===== config.mk =====
export PLATFORM = asap7
export DESIGN_NAME = hc595_serial_tx
export DESIGN_NICKNAME = d
export VERILOG_FILES = /design/src/rtl/hc595_serial_tx.sv
export SDC_FILE = /design/constraint.sdc
export NUM_CORES = 1
export LEC_CHECK = 0
export ABC_CLOCK_PERIOD_IN_PS = 250
export BUFFER_PORTS_ARGS = -buffer_cell BUFx2_ASAP7_75t_R
export CAP_MARGIN = 20
export CORE_MARGIN = 1
export CORE_UTILIZATION = 36
export CORNER = TC
export DETAILED_ROUTE_END_ITERATION = 10
export MAX_ROUTING_LAYER = M5
export PLACE_DENSITY = 0.7
export SETUP_SLACK_MARGIN = 50.0
export SLEW_MARGIN = 20
export SYNTH_ARGS = -nofsm -noshare
export SYNTH_HDL_FRONTEND = slang
export SYNTH_SLANG_ARGS = --single-unit

===== constraint.sdc =====
# times in ps, capacitances in fF
create_clock -name clk -period 250 [get_ports clk]
set_input_delay 12.5 -clock clk [delete_from_list [all_inputs] [get_ports clk]]
set_output_delay 12.5 -clock clk [all_outputs]
set_load 2 [all_outputs]

===== src/rtl/hc595_serial_tx.sv =====
// hc595_serial_tx
//   Serial transmitter for a daisy-chained 74HC595 pair driving the digital tube.
//   A parallel word is captured on start (optionally bit-reversed), shifted out
//   MSB of the shift register first on ds with a divided shift clock on shcp.
//   It is then latched with one stcp pulse. oe_n is released after the first
//   completed latch, so the tube never shows the 595's power-up garbage.
//
// Ports
//   clk, rst_n  : system clock, asynchronous active-low reset
//   start       : transfer request, sampled only when not busy (IDLE/DONE)
//   rvs_en      : 1 = data[0] goes out first, 0 = data[DATA_W-1] first
//   data        : word to transmit, captured on an accepted start
//   busy        : transfer in progress
//   done        : one-cycle pulse after the latch completes
//   ds/shcp/stcp/oe_n : 595 serial data, shift clock, latch clock, output enable
module hc595_serial_tx #(
    parameter int DATA_W  = 16,
    parameter int CLK_DIV = 4
) (
    input  logic              clk,
    input  logic              rst_n,
    input  logic              start,
    input  logic              rvs_en,
    input  logic [DATA_W-1:0] data,
    output logic              busy,
    output logic              done,
    output logic              ds,
    output logic              shcp,
    output logic              stcp,
    output logic              oe_n
);

    localparam int BIT_W = $clog2(DATA_W);
    localparam int DIV_W = $clog2(CLK_DIV) + 1;
    localparam logic [BIT_W-1:0] BIT_LAST = BIT_W'(DATA_W - 1);
    localparam logic [DIV_W-1:0] DIV_LAST = DIV_W'(CLK_DIV - 1);

    typedef enum logic [2:0] {IDLE, SHIFT_LO, SHIFT_HI, LATCH, DONE} state_t;

    state_t            state;
    logic [DATA_W-1:0] sreg;
    logic [BIT_W-1:0]  bit_cnt;
    logic [DIV_W-1:0]  div_cnt;
    logic [DATA_W-1:0] data_rev;
    logic [DATA_W-1:0] load_word;

    always_comb begin
        data_rev = '0;
        for (int i = 0; i < DATA_W; i++) data_rev[i] = data[DATA_W-1-i];
    end

    assign load_word = rvs_en ? data_rev : data;

    always_ff @(posedge clk or negedge rst_n) begin
        if (!rst_n) begin
            state   <= IDLE;
            sreg    <= '0;
            bit_cnt <= '0;
            div_cnt <= '0;
            busy    <= 1'b0;
            done    <= 1'b0;
            ds      <= 1'b0;
            shcp    <= 1'b0;
            stcp    <= 1'b0;
            oe_n    <= 1'b1;
        end else begin
            case (state)
                // DONE accepts start exactly like IDLE so transfers can run back-to-back.
                IDLE, DONE: begin
                    done <= 1'b0;
                    busy <= 1'b0;
                    if (start) begin
                        sreg    <= load_word;
                        // ds is registered, so present the first bit on the accepting edge.
                        ds      <= load_word[DATA_W-1];
                        bit_cnt <= '0;
                        div_cnt <= '0;
                        busy    <= 1'b1;
                        state   <= SHIFT_LO;
                    end else begin
                        state <= IDLE;
                    end
                end
                SHIFT_LO: begin
                    if (div_cnt == DIV_LAST) begin
                        div_cnt <= '0;
                        shcp    <= 1'b1;
                        state   <= SHIFT_HI;
                    end else begin
                        div_cnt <= div_cnt + 1'b1;
                    end
                end
                SHIFT_HI: begin
                    if (div_cnt == DIV_LAST) begin
                        div_cnt <= '0;
                        shcp    <= 1'b0;
                        sreg    <= {sreg[DATA_W-2:0], 1'b0};
                        if (bit_cnt == BIT_LAST) begin
                            // Last bit: hold the counter rather than wrap it.
                            ds    <= 1'b0;
                            stcp  <= 1'b1;
                            state <= LATCH;
                        end else begin
                            bit_cnt <= bit_cnt + 1'b1;
                            // Next bit goes out on the falling shcp edge.
                            ds      <= sreg[DATA_W-2];
                            state   <= SHIFT_LO;
                        end
                    end else begin
                        div_cnt <= div_cnt + 1'b1;
                    end
                end
                LATCH: begin
                    if (div_cnt == DIV_LAST) begin
                        div_cnt <= '0;
                        stcp    <= 1'b0;
                        oe_n    <= 1'b0;
                        busy    <= 1'b0;
                        done    <= 1'b1;
                        state   <= DONE;
                    end else begin
                        div_cnt <= div_cnt + 1'b1;
                    end
                end
                default: state <= IDLE;
            endcase
        end
    end

endmodule


# Yosys cells after proc, flatten, opt, wreduce, memory -nomap -nowiden
# Cells that the tools add are included.
word_totals:
  reg_bits: 31
  input_bits: 20
  out_inout_bits: 6
  elab_cells: 70
classes:
  add_sub_neg: 2
  n_eq_ne: 12
  n_mux: 30
  n_reduce_logical: 16
ops:
  columns: ["op", "count"]
  rows:
  - ["$mux 15", 2]
  - ["$pmux 15 s2", 1]
  - ["$mux 16", 1]
  - ["$mux 3", 5]
  - ["$mux 4", 3]
  - ["$ne 2x2->1 const B", 6]
  - ["$pmux 3 s4", 1]
  - ["$pmux 1 s2", 5]
  - ["$reduce_bool 2->1", 5]
  - ["$eq 3x2->1 const B", 3]
  - ["$mux 1", 9]
  - ["$reduce_and 3->1", 3]
  - ["$pmux 4 s2", 1]
  - ["$reduce_and 4->1", 2]
  - ["$pmux 3 s2", 1]
  - ["$reduce_and 2->1", 3]
  - ["$add 4x1->4 const B", 1]
  - ["$eq 4x4->1 const B", 1]
  - ["$add 3x1->3 const B", 1]
  - ["$eq 3x1->1 const B", 1]
  - ["$eq 3x3->1 const B", 1]
  - ["$logic_not 3->1", 1]
  - ["$reduce_or 3->1", 1]
  - ["$mux 2", 1]
  - ["$reduce_or 2->1", 1]

# Depth between registers and ports, before layout
# Gate-level depths: netlist of run 1.
depth:
  ltp_word: 4
  ltp_mapped: 7
  ltp_nobuf: 4

# Worst setup path after synthesis of run 1
# OpenSTA, ideal clock, no wires.
synth_path:
  path_kind: "flip-flop to flip-flop"
  start: "register div_cnt[0]"
  end: "register sreg[12]"
  setup_time_ps: 26.9
  t_arrival_ps: 237.4
  t_required_ps: 223.1
  path_slack_ps: -14.4
  path_stages_with_launch: 7
  n_path_buf: 2
  period_less_slack_ps: 264.4
  cell_sequence: "DFFASRHQNx1 OR2x2 OR5x1 BUFx6f BUFx12f AO221x1 OAI21x1"
synth_between:
  elab_chain_cells: 3
synth_lines:
  columns: ["item", "line", "text"]
  rows:
  - ["start, declared", "43", "logic [DIV_W-1:0] div_cnt;"]
  - ["start signal, assigned", "90", "div_cnt <= div_cnt + 1'b1;"]
  - ["start signal, assigned", "110", "div_cnt <= div_cnt + 1'b1;"]
  - ["start signal, assigned", "122", "div_cnt <= div_cnt + 1'b1;"]
  - ["$eq 3x2->1", "94", "if (div_cnt == DIV_LAST) begin"]
  - ["$ne 2x2->1 (no line)", null, null]
  - ["$reduce_and 3->1 (no line)", null, null]
  - ["end signal, assigned", "73", "sreg <= load_word;"]
  - ["end signal, assigned", "97", "sreg <= {sreg[DATA_W-2:0], 1'b0};"]
  - ["end, declared", "41", "logic [DATA_W-1:0] sreg;"]
# No other way between the ends.
# A chain may end at the register's enable or synchronous reset.

# Worst setup path in the final report of run 1
layout_path:
  start: "register div_cnt[1]"
  end: "register bit_cnt[1]"
layout_between:
  elab_chain_cells: 3
layout_lines:
  columns: ["item", "line", "text"]
  rows:
  - ["$eq 3x2->1", "94", null]
  - ["$ne 2x2->1 (no line)", null, null]
  - ["$reduce_and 4->1 (no line)", null, null]
  - ["end signal, assigned", "104", "bit_cnt <= bit_cnt + 1'b1;"]
  - ["end, declared", "42", "logic [BIT_W-1:0] bit_cnt;"]
# No other way between the ends.

==> results_tabular.tex, run 1 <==
\begin{tabular}{lr}
\hline
Metric & Value \\
\hline
\multicolumn{2}{l}{\textbf{STA}} \\
\quad Worst slew pin tran & 84.0 ps \\
\quad Unrepaired setup endpoints after global routing & yes \\
\quad Final TNS setup & -0.310 ps \\
\quad Max-Slew Margin vs Limit & 0.738 \\
\quad Min Clock Period, post-route & between 200 and 300 ps \\
\quad Share of the cycle needed by the critical path after routing & 1.00 \\
\quad Final clock skew & a little over 4 ps \\
\quad Hold violation total from the final report & 0 \\
\quad Top achievable clock speed & 4000 MHz \\
\quad Final Max Slew Viols & 0 \\
\quad Final worst hold slack & 0.505 ps \\
\quad Final worst setup slack & -0.310 ps \\
\quad Setup Viol. Count Final & 1 \\
\multicolumn{2}{l}{\textbf{Critical path}} \\
\quad Worst Reg2Reg Path Length in Cells & 6 \\
\quad Startpoint of the worst register-to-register path & div\_cnt[1] \\
\quad Critical R2R Capture & bit\_cnt[1] \\
\quad WS Path Type & reg -> reg \\
\quad Cell with the largest stage delay on the worst path & DFFASRHQNx1\_ASAP7\_75t\_R \\
\quad Worst Path Required & between 200 and 300 ps \\
\quad Register-to-register setup slack & -0.3 ps \\
\quad Cells along the critical path & OR2x2, OR5x1, BUFx6f, NAND2x2, BUFx3, AOI22x1 \\
\quad Launching element type of the critical path & flip-flop \\
\quad CP bufs+invs & 2 \\
\quad WP data arrival & slightly below 300 ps \\
\quad CP endpoint kind & flip-flop \\
\quad Largest fanout of any net on the critical path & 10 \\
\quad Maximum single-stage delay on the critical path & around 66 ps \\
\quad Gate family responsible for the most delay along the worst path & simple AND/OR/NAND/NOR gates \\
\multicolumn{2}{l}{\textbf{Die}} \\
\quad Effective utilization at floorplan & 0.369 \\
\quad Row count & 32 \\
\quad Number of I/O pins & 26 \\
\quad Floorplan Core Area & around 76 sq um \\
\quad Die H & roughly 11 microns \\
\quad Width of the die & 10.8 microns \\
\quad Die area & around 120 sq um \\
\multicolumn{2}{l}{\textbf{Logic synthesis}} \\
\quad Sequential fraction of the synthesis area & 0.421 \\
\quad Netlist cell types & 32 \\
\quad Netlist area before placement & around 28 sq um \\
\quad Fraction of registers with async set/reset & 1.00 \\
\quad Most frequent cells after synthesis & 31 x DFFASRHQNx1\_ASAP7\_75t\_R, 16 x AND2x2\_ASAP7\_75t\_R, 16 x OAI21x1\_ASAP7\_75t\_R \\
\quad Post-synth top area share & 0.421 \\
\quad Biggest area contributors in the synthesized netlist & DFFASRHQNx1\_ASAP7\_75t\_R 42\%, OAI21x1\_ASAP7\_75t\_R 6.7\%, AOI21x1\_ASAP7\_75t\_R 5.4\% \\
\quad \#FFs+latches synth & 31 \\
\quad Number of warnings reported in the yosys synthesis log & 1 \\
\quad Most frequent cell after synthesis & DFFASRHQNx1\_ASAP7\_75t\_R \\
\quad Commonest register cell after synthesis & DFFASRHQNx1\_ASAP7\_75t\_R \\
\quad Cells after Synth & approximately 190 \\
\quad Mean area per synthesized cell & approximately 0.15 sq um \\
\quad Synth area leader & DFFASRHQNx1\_ASAP7\_75t\_R \\
\multicolumn{2}{l}{\textbf{Hold path}} \\
\quad Hold wc startpoint & data[12] \\
\quad Type of the most critical hold path & in -> reg \\
\quad Worst hold stages & 4 \\
\quad Min-Delay Endpoint & sreg[12] \\
\multicolumn{2}{l}{\textbf{Clock tree}} \\
\quad Clk sink count & 31 \\
\quad Depth of the CTS H-tree & 2 \\
\quad CTS buffer count & 5 \\
\quad Insertion delay to the later sink of the worst-skew pair & 51 ps \\
\quad Worst-case clock buffer depth & 2 \\
\quad TritonCTS clock tree & built \\
\quad Register clock-pin slew on the reported worst setup and hold paths & between 20 and 30 ps \\
\quad Clock tree root driver cell & BUFx2\_ASAP7\_75t\_R \\
\multicolumn{2}{l}{\textbf{Placed design}} \\
\quad HPWL after detailed placement & 388 microns \\
\quad Total of buffers placed on input and output ports & 25 \\
\quad Placer congestion estimate & roughly 0.55 \\
\quad DP Cell Count & between 300 and 400 \\
\multicolumn{2}{l}{\textbf{Power}} \\
\quad Sequential Power Share & 0.333 \\
\quad Power per Cell Area & 21,100 mW/mm\^{}2 \\
\quad Cell-internal power & around 0.47 mW \\
\quad LEAKAGE & between 20 and 30 nW \\
\quad Switching fraction of total power & 0.386 \\
\quad Proportion of power drawn by combinational gates & 0.534 \\
\quad Largest voltage drop on the vdd net & $\sim$4900 uV \\
\quad Fraction of power consumed by the clock network & 0.132 \\
\quad Power dissipated by switching net loads & 0.293 mW \\
\multicolumn{2}{l}{\textbf{Routing}} \\
\quad Initial detailed-routing violation count & 86 \\
\quad Detail-routed via count per cell & 6.46 \\
\quad Avg WL per Cell & around 1.7 microns \\
\quad Via Count & about 2,200 \\
\quad Total wire length & just under 600 microns \\
\quad Number of iterations in the first detailed-routing pass & 6 \\
\quad Remaining design rule violation count & 0 \\
\quad Remaining antenna violation count after routing & 0 \\
\multicolumn{2}{l}{\textbf{Global route}} \\
\quad Global Route M2 Usage & 0.148 \\
\quad Pin count of the biggest net entering global routing & 20 \\
\quad M3 Resource Use GR & 0.127 \\
\quad Overflow after GRT & 0 \\
\quad Gr busiest metal & M2 \\
\quad Overall Global Routing Usage & 0.0837 \\
\quad Wire length of the first global-routing pass & about 940 microns \\
\quad Vias in the first global route & between 2,000 and 2,500 \\
\quad M4 Usage GRT & 0.0160 \\
\multicolumn{2}{l}{\textbf{Run status}} \\
\quad Run status & finished with violations \\
\quad Violations in the final reports & negative setup slack \\
\multicolumn{2}{l}{\textbf{Layout}} \\
\quad Sequential cell area & between 10 and 15 sq um \\
\quad \# nets final & 298 \\
\quad Multi-input combinational cell area & between 10 and 15 sq um \\
\quad Synth-to-Final Area Change & 29.1\% \\
\quad Fraction of final layout cells with drive strength greater than 1 & 0.423 \\
\quad Number of diodes added for antenna fixing & 0 \\
\quad Finished Layout Cells & 343 \\
\quad Number of fillers in the final layout & around 400 \\
\multicolumn{2}{l}{\textbf{Job}} \\
\quad Count of maximum capacitance violations & 0 \\
\hline
\end{tabular}
==> registers in the layout, summed over array words and instances, names as in the netlist <==
register  cells
stcp          1
div_cnt       3
shcp          1
oe_n          1
ds            1
sreg         15
done          1
state         3
bit_cnt       4
busy          1
==> how the worst max path moves through the flow <==
| stage | start | end | slack (ps) | cells after the start |
|---|---|---|---|---|
| 3_5_place_dp | state[0] | sreg[10] | 3 | 6 |
| 2_1_floorplan | div_cnt[0] | sreg[12] | -14 | 6 |
| 6_report | div_cnt[1] | bit_cnt[1] | -0.3 | 6 |
| 3_3_place_gp | state[0] | sreg[10] | 6 | 6 |
| 5_1_grt | div_cnt[1] | bit_cnt[1] | -7 | 6 |
| 4_1_cts | div_cnt[1] | sreg[10] | 6 | 6 |
==> area by class of cell <==
type,count,area share
multi-input cells,127,0.385
flip-flops and latches,31,0.326
repair buffers,66,0.156
well taps,64,0.0518
tie cells,31,0.0376
clock buffers,8,0.0218
inverters,16,0.0218
==> logic make-up after synthesis <==
logic type,after synthesis,share of synthesized area
DFF,31,0.421
AOI/OAI and AO/OA,66,0.284
and+or+nand+nor,61,0.209
buffers and inverters,32,0.0841
other,1,0.00157
==> stage by stage <==
stage | power (mW) | utilization | worst slack (ps) | instance area (sq um)
2_1_floorplan | 0.546 | - | -14.1 | 29.4
6_report | 0.760 | 0.477 | -0.310 | 36.1
4_1_cts | 0.747 | 0.473 | 6.28 | 35.7
5_1_grt | 0.786 | 0.477 | -6.56 | 36.1
3_3_place_gp | 0.607 | 0.440 | 5.54 | 33.2
3_5_place_dp | 0.610 | 0.440 | 2.89 | 33.2
==> timing repair <==
| item | in CTS | in global routing |
|---|---|---|
| endpoints found under the setup margin | 31 | 31 |
| hold buffers | 10 | 0 |
| gates cloned | 1 | 2 |
| endpoints found under the hold margin | 33 | 0 |
| pin swaps | 3 | 3 |
| gates resized for setup | 8 | 5 |
| setup buffers | 8 | 1 |
==> per-layer routing <==
metal | vias up | share of wire | wire, microns
M3 | 156 | 0.49 | 291
M5 | 0 | 0.043 | 25
M2 | 1202 | 0.36 | 212
M4 | 25 | 0.099 | 58
M6 | 0 | 0 | 0
M1 | 832 | - | -
M7 | - | 0 | 0
==> tightest hold or removal path: stages <==
cell and delay [ps]:
BUFx2_ASAP7_75t_R 16, AOI21x1_ASAP7_75t_R 10, AO221x1_ASAP7_75t_R 23, OAI21x1_ASAP7_75t_R 8
==> power by group through the flow <==
| stage | combinational, mW | sequential (mW) | clock (mW) |
|---|---|---|---|
| detailed placement | 0.353 | 0.257 | 0 |
| finish | 0.406 | 0.254 | 0.100 |
| CTS | 0.393 | 0.253 | 0.101 |
| global placement | 0.350 | 0.257 | 0 |
| floorplan | 0.293 | 0.253 | 0 |
| global route | 0.424 | 0.257 | 0.105 |
==> placed cells by master, fill, tap and decap left out, types with 7 or more instances in the layout <==
master	n
AND2x2_ASAP7_75t_R	16
AND3x1_ASAP7_75t_R	7
AND4x1_ASAP7_75t_R	14
AO21x1_ASAP7_75t_R	12
AO221x2_ASAP7_75t_R	8
AOI21x1_ASAP7_75t_R	13
BUFx2_ASAP7_75t_R	41
BUFx3_ASAP7_75t_R	24
DFFASRHQNx1_ASAP7_75t_R	31
INVx1_ASAP7_75t_R	13
OAI21x1_ASAP7_75t_R	16
TIEHIx1_ASAP7_75t_R	31
Note: power is estimated with default switching activity, not from simulation.
==> run 2, diff against run 1 <==
CORE_MARGIN = 2   (was 1)
==> run 2 against run 1 <==
  * The run now ends clean
  * Non-clock buffer count rose by 6
  * Final cell count rose by 1.7%
  * Power rose by 5.0%
  * Maximum frequency rose by 2.4%
  * Combinational power rose by 10%
  * Wire length rose by 12%
  * Die area rose by 40%
  * Critical path depth fell by 1
  * Worst hold slack improved by 1.2 ps
  * Global-route usage fell by 1.9 points
==> results_tabular.tex, run 2 (same netlist as run 1, synthesis figures left out) <==
\begin{tabular}{lr}
\hline
Metric & Value \\
\hline
\multicolumn{2}{l}{\textbf{Run status}} \\
\quad Run status & complete, no violations \\
\multicolumn{2}{l}{\textbf{Die}} \\
\quad Floorplan Core Area & approximately 76 sq um \\
\quad Width of the die & $\sim$13 microns \\
\quad Effective utilization at floorplan & 0.369 \\
\quad Die H & approximately 13 microns \\
\quad Row count & 32 \\
\quad Number of I/O pins & 26 \\
\quad Die area & $\sim$160 sq um \\
\multicolumn{2}{l}{\textbf{Clock tree}} \\
\quad Worst-case clock buffer depth & 2 \\
\quad Register clock-pin slew on the reported worst setup and hold paths & between 30 and 40 ps \\
\quad Clk sink count & 31 \\
\quad Depth of the CTS H-tree & 2 \\
\quad Insertion delay to the later sink of the worst-skew pair & $\sim$51 ps \\
\quad Clock tree root driver cell & BUFx2\_ASAP7\_75t\_R \\
\quad TritonCTS clock tree & built \\
\quad CTS buffer count & 5 \\
\multicolumn{2}{l}{\textbf{Routing}} \\
\quad Number of iterations in the first detailed-routing pass & 6 \\
\quad Remaining antenna violation count after routing & 0 \\
\quad M2 Routed Length & around 220 microns \\
\quad Avg WL per Cell & approximately 1.9 microns \\
\quad Total length of routed M3 wires & approximately 330 microns \\
\quad Via Count & between 2,000 and 2,500 \\
\quad Detail-routed via count per cell & roughly 6.5 \\
\quad Total wire length & approximately 660 microns \\
\quad Initial detailed-routing violation count & between 70 and 80 \\
\quad Remaining design rule violation count & 0 \\
\quad Routed wire length on M4 & 70 microns \\
\multicolumn{2}{l}{\textbf{Layout}} \\
\quad Fraction of final layout cells with drive strength greater than 1 & 0.428 \\
\quad Commonest cells after routing, fill and taps aside & 42 x BUFx2\_ASAP7\_75t\_R, 31 x DFFASRHQNx1\_ASAP7\_75t\_R, 31 x TIEHIx1\_ASAP7\_75t\_R \\
\quad Final standard cell area without fillers & between 30 and 40 sq um \\
\quad Most flops, register & sreg \\
\quad Finished Layout Cells & 349 \\
\quad Post-route core utilization & 0.490 \\
\quad Synth-to-Final Area Change & 32.7\% \\
\quad Number of diodes added for antenna fixing & 0 \\
\quad Largest registers & sreg (15), bit\_cnt (4) \\
\quad Max reg flops & 15 \\
\quad \# nets final & 305 \\
\quad Leading cell type in the layout, fill and taps excluded & BUFx2\_ASAP7\_75t\_R \\
\multicolumn{2}{l}{\textbf{STA}} \\
\quad Worst slew pin tran & 87.1 ps \\
\quad Final TNS setup & 0 ps \\
\quad Final Max Slew Viols & 0 \\
\quad Top achievable clock speed & 4090 MHz \\
\quad Setup Viol. Count Final & 0 \\
\quad Min Clock Period, post-route & 244 ps \\
\quad Share of the cycle needed by the critical path after routing & 0.978 \\
\quad Final clock skew & $\sim$4.7 ps \\
\quad Hold violation total from the final report & 0 \\
\quad Max-Slew Margin vs Limit & 0.728 \\
\quad Unrepaired setup endpoints after global routing & yes \\
\multicolumn{2}{l}{\textbf{Global route}} \\
\quad Pin count of the biggest net entering global routing & 20 \\
\quad Vias in the first global route & around 2,200 \\
\quad Overall Global Routing Usage & 0.0645 \\
\quad Wire length of the first global-routing pass & roughly 1.1 mm \\
\quad Overflow after GRT & 0 \\
\multicolumn{2}{l}{\textbf{Hold path}} \\
\quad Type of the most critical hold path & in -> reg \\
\multicolumn{2}{l}{\textbf{Power}} \\
\quad LEAKAGE & about 28 nW \\
\quad Largest voltage drop on the vdd net & between 4000 and 5000 uV \\
\quad Power per Cell Area & 21,500 mW/mm\^{}2 \\
\multicolumn{2}{l}{\textbf{Critical path}} \\
\quad WS Path Type & reg -> reg \\
\quad Worst Path Required & between 200 and 300 ps \\
\quad CP endpoint kind & flip-flop \\
\quad Largest fanout of any net on the critical path & 14 \\
\quad Launching element type of the critical path & flip-flop \\
\quad WP data arrival & 276 ps \\
\multicolumn{2}{l}{\textbf{Job}} \\
\quad Count of maximum capacitance violations & 0 \\
\multicolumn{2}{l}{\textbf{Placed design}} \\
\quad Total of buffers placed on input and output ports & 25 \\
\quad Placer congestion estimate & 0.577 \\
\quad Placement Cell Area & 33.3 sq um \\
\quad DP Cell Count & around 310 \\
\quad HPWL after detailed placement & 423 microns \\
\hline
\end{tabular}
==> run 2: area by class of cell <==
class / count / area, sq um
Tie cell: 31 / 1.36
Clock buffer: 7 / 0.744
Tap cell: 64 / 1.87
Inverter: 16 / 0.787
Sequential cell: 31 / 11.8
Fill cell: 400 / 38.5
Timing Repair inverter: 1 / 0.0583
Multi-Input combinational cell: 127 / 13.9
Timing Repair Buffer: 72 / 6.65
==> run 2: routing by layer <==
| layer | vias to the layer above | GRT usage | share of wire |
|---|---|---|---|
| M7 | - | - | 0 |
| M6 | 0 | - | 0 |
| M5 | 0 | 0.0215 | 0.053 |
| M4 | 22 | 0.0147 | 0.11 |
| M3 | 149 | 0.100 | 0.50 |
| M2 | 1267 | 0.104 | 0.34 |
| M1 | 845 | - | - |
==> run 2: power by group <==
group / switching (mW) / internal [mW] / leakage (nW) / total, mW
logic: 0.215 / 0.232 / 22.3 / 0.447
registers: 0.0398 / 0.212 / 5.07 / 0.252
clock network: 0.0488 / 0.0504 / 0.887 / 0.0992
total: 0.304 / 0.495 / 28.3 / 0.798
==> run 2: metrics by stage <==
stage	setup slack, ps	hold slack (ps)	power (mW)
2_1_floorplan	-14.1	-14.2	0.546
3_3_place_gp	2.00	29.5	0.610
3_5_place_dp	1.11	29.6	0.614
4_1_cts	5.64	2.14	0.789
5_1_grt	-1.48	1.08	0.826
6_report	5.53	1.66	0.798
==> run 2: critical path: stages (launching register included) <==
cell and delay, ps:
DFFASRHQNx1_ASAP7_75t_R 64, OR2x2_ASAP7_75t_R 29, OR5x1_ASAP7_75t_R 56, BUFx6f_ASAP7_75t_R 28, AO221x2_ASAP7_75t_R 39, OAI21x1_ASAP7_75t_R 9
==> run 2: worst paths after layout <==
kind / from / to / slack (ps) / cells after the start
worst max-delay path: div_cnt[1] / sreg[2] / 6 / 5
worst min-delay path: data[7] / sreg[7] / 2 / 4
worst max register to register: div_cnt[1] / sreg[2] / 6 / 5
worst min register to register: sreg[1] / sreg[1] / 55 / 1
max in group asynchronous: rst_n / busy / 186 / 5
min in group asynchronous: rst_n / oe_n / 17 / 5
==> run 2: timing repair <==
action,in CTS,in global routing
endpoints found under the setup margin,31,31
hold buffers,11,0
pin swaps,8,10
hold endpoints to repair,23,0
setup buffers,14,0
gates resized for setup,16,2
gates cloned,3,1
==> run 3, diff against run 2 <==
ABC_CLOCK_PERIOD_IN_PS = 200   (was 250)
CTS_CLUSTER_SIZE = 25   (was default)
clock period = 200 ps   (was 250 ps; I/O delays follow)
==> run 3 against run 2 <==
  * The run now ends with negative setup slack unresolved
  * Sequential share of layout area down 1.7 points
  * Wire length down 5.3%
  * Final cell count up 5.2%
  * Utilization up 2.8 points
  * Non-clock buffer count up 18
  * Die area unchanged
  * Combinational power up 37%
  * Clock skew down 0.38 ps
  * Worst hold slack worse by 0.17 ps
  * Largest power group unchanged
  * Highest routed layer unchanged
==> results_tabular.tex, run 3 (same netlist as run 1, synthesis figures left out) <==
\begin{tabular}{lr}
\hline
Metric & Value \\
\hline
\multicolumn{2}{l}{\textbf{Placed design}} \\
\quad Placement Cell Area & between 30 and 40 sq um \\
\quad Worst setup timing slack at the placement stage & -56.9 ps \\
\quad Placer congestion estimate & 0.593 \\
\quad Total of buffers placed on input and output ports & 25 \\
\quad HPWL after detailed placement & 438 microns \\
\multicolumn{2}{l}{\textbf{Critical path}} \\
\quad Worst Path Required & between 200 and 250 ps \\
\quad Largest fanout of any net on the critical path & 18 \\
\quad WS Path Type & reg -> reg \\
\quad CP endpoint kind & flip-flop \\
\quad Launching element type of the critical path & flip-flop \\
\quad Worst Reg2Reg Path Length in Cells & 5 \\
\quad WP data arrival & $\sim$280 ps \\
\multicolumn{2}{l}{\textbf{Layout}} \\
\quad Largest registers & sreg (15), bit\_cnt (4) \\
\quad Most flops, register & sreg \\
\quad Number of diodes added for antenna fixing & 0 \\
\quad Commonest cells after routing, fill and taps aside & 39 x BUFx2\_ASAP7\_75t\_R, 35 x BUFx3\_ASAP7\_75t\_R, 31 x DFFASRHQNx1\_ASAP7\_75t\_R, 31 x TIEHIx1\_ASAP7\_75t\_R, 18 x BUFx6f\_ASAP7\_75t\_R \\
\quad Leading cell type in the layout, fill and taps excluded & BUFx2\_ASAP7\_75t\_R \\
\quad Synth-to-Final Area Change & 40.2\% \\
\quad \# nets final & between 300 and 400 \\
\quad Max reg flops & 15 \\
\quad Fraction of final layout cells with drive strength greater than 1 & 0.465 \\
\quad Post-route core utilization & 0.518 \\
\quad Final standard cell area without fillers & 39.1 sq um \\
\multicolumn{2}{l}{\textbf{Clock tree}} \\
\quad Clk sink count & 31 \\
\quad Clock tree root driver cell & BUFx2\_ASAP7\_75t\_R \\
\quad CTS buffer count & 5 \\
\quad TritonCTS clock tree & built \\
\quad Depth of the CTS H-tree & 2 \\
\quad Insertion delay to the later sink of the worst-skew pair & roughly 51 ps \\
\quad Worst-case clock buffer depth & 2 \\
\quad Register clock-pin slew on the reported worst setup and hold paths & a little under 30 ps \\
\multicolumn{2}{l}{\textbf{STA}} \\
\quad Final Max Slew Viols & 0 \\
\quad Hold violation total from the final report & 0 \\
\quad Top achievable clock speed & just over 4000 MHz \\
\quad Share of the cycle needed by the critical path after routing & 1.23 \\
\quad Setup Viol. Count Final & 31 \\
\quad Min Clock Period, post-route & approximately 250 ps \\
\quad Max-Slew Margin vs Limit & 0.768 \\
\quad Unrepaired setup endpoints after global routing & yes \\
\quad Final worst setup slack & -45.6 ps \\
\quad Final worst hold slack & around 1.5 ps \\
\quad Final clock skew & approximately 4.3 ps \\
\quad Worst slew pin tran & 74.2 ps \\
\quad Final TNS setup & -985 ps \\
\multicolumn{2}{l}{\textbf{Run status}} \\
\quad Violations in the final reports & negative setup slack \\
\quad Run status & finished with violations \\
\multicolumn{2}{l}{\textbf{Die}} \\
\quad Effective utilization at floorplan & 0.369 \\
\quad Width of the die & $\sim$13 microns \\
\quad Die H & between 10 and 15 microns \\
\quad Die area & between 150 and 200 sq um \\
\quad Number of I/O pins & 26 \\
\quad Row count & 32 \\
\quad Floorplan Core Area & roughly 76 sq um \\
\multicolumn{2}{l}{\textbf{Routing}} \\
\quad Avg WL per Cell & between 1.5 and 2 microns \\
\quad Detail-routed via count per cell & about 6.4 \\
\quad Number of iterations in the first detailed-routing pass & 4 \\
\quad Total wire length & between 600 and 700 microns \\
\quad Initial detailed-routing violation count & 98 \\
\quad Via Count & around 2,300 \\
\quad Remaining antenna violation count after routing & 0 \\
\quad Remaining design rule violation count & 0 \\
\multicolumn{2}{l}{\textbf{Hold path}} \\
\quad Worst hold stages & 4 \\
\quad Type of the most critical hold path & in -> reg \\
\multicolumn{2}{l}{\textbf{Global route}} \\
\quad Pin count of the biggest net entering global routing & 19 \\
\quad Wire length of the first global-routing pass & 1.01 mm \\
\quad Vias in the first global route & around 2,200 \\
\quad Overall Global Routing Usage & 0.0603 \\
\quad Overflow after GRT & 0 \\
\multicolumn{2}{l}{\textbf{Power}} \\
\quad Power per Cell Area & approximately 27,000 mW/mm\^{}2 \\
\quad LEAKAGE & between 30 and 40 nW \\
\quad Largest voltage drop on the vdd net & roughly 6500 uV \\
\multicolumn{2}{l}{\textbf{Job}} \\
\quad Count of maximum capacitance violations & 0 \\
\hline
\end{tabular}
## run 3: critical path, cell delays in order (launching register included)
cell                     delay, ps
DFFASRHQNx1_ASAP7_75t_R         65
OR2x2_ASAP7_75t_R               29
OR5x1_ASAP7_75t_R               53
BUFx6f_ASAP7_75t_R              28
AO221x2_ASAP7_75t_R             40
OAI21x1_ASAP7_75t_R              9
## run 3: worst paths after layout
kind	slack, ps	endpoint	start
worst max-delay path	-46	sreg[1]	div_cnt[1]
worst min-delay path	1	sreg[6]	data[6]
worst max register to register	-46	sreg[1]	div_cnt[1]
worst min register to register	55	sreg[3]	sreg[3]
max in group asynchronous	123	oe_n	rst_n
min in group asynchronous	11	sreg[4]	rst_n
## run 3: cell type report
cell class / count / area [sq um]
repair buffers: 90 / 8.65
flip-flops and latches: 31 / 11.8
multi-input cells: 128 / 14.0
clock buffers: 7 / 0.744
tie cells: 31 / 1.36
well taps: 64 / 1.87
fillers: 400 / 36.4
inverters: 16 / 0.773
## run 3: metrics by stage
stage	cells	power, mW
detailed placement	324	0.790
floorplan	221	0.684
finish	367	1.05
CTS	358	1.01
global placement	324	0.785
global route	367	1.08
## run 3: per-layer routing
metal | wire length [microns] | vias up | GRT usage
M7 | 0 | - | -
M6 | 0 | 0 | -
M5 | 30 | 0 | 0.0193
M4 | 67 | 34 | 0.0123
M3 | 310 | 153 | 0.0962
M2 | 214 | 1268 | 0.0969
M1 | - | 882 | -
## run 3: power breakdown
part | total, mW | internal (mW) | switching, mW | leakage [nW]
clock network | 0.124 | 0.0629 | 0.0607 | 0.887
logic | 0.611 | 0.332 | 0.278 | 26.2
registers | 0.312 | 0.265 | 0.0469 | 5.07
total | 1.05 | 0.661 | 0.386 | 32.1
## run 3: repair_timing
item,in CTS,in global routing
pin swaps,14,8
resized for setup,22,5
setup buffers,13,4
setup endpoints to repair,37,37
hold buffers,11,4
cloned,3,1
endpoints found under the hold margin,20,4
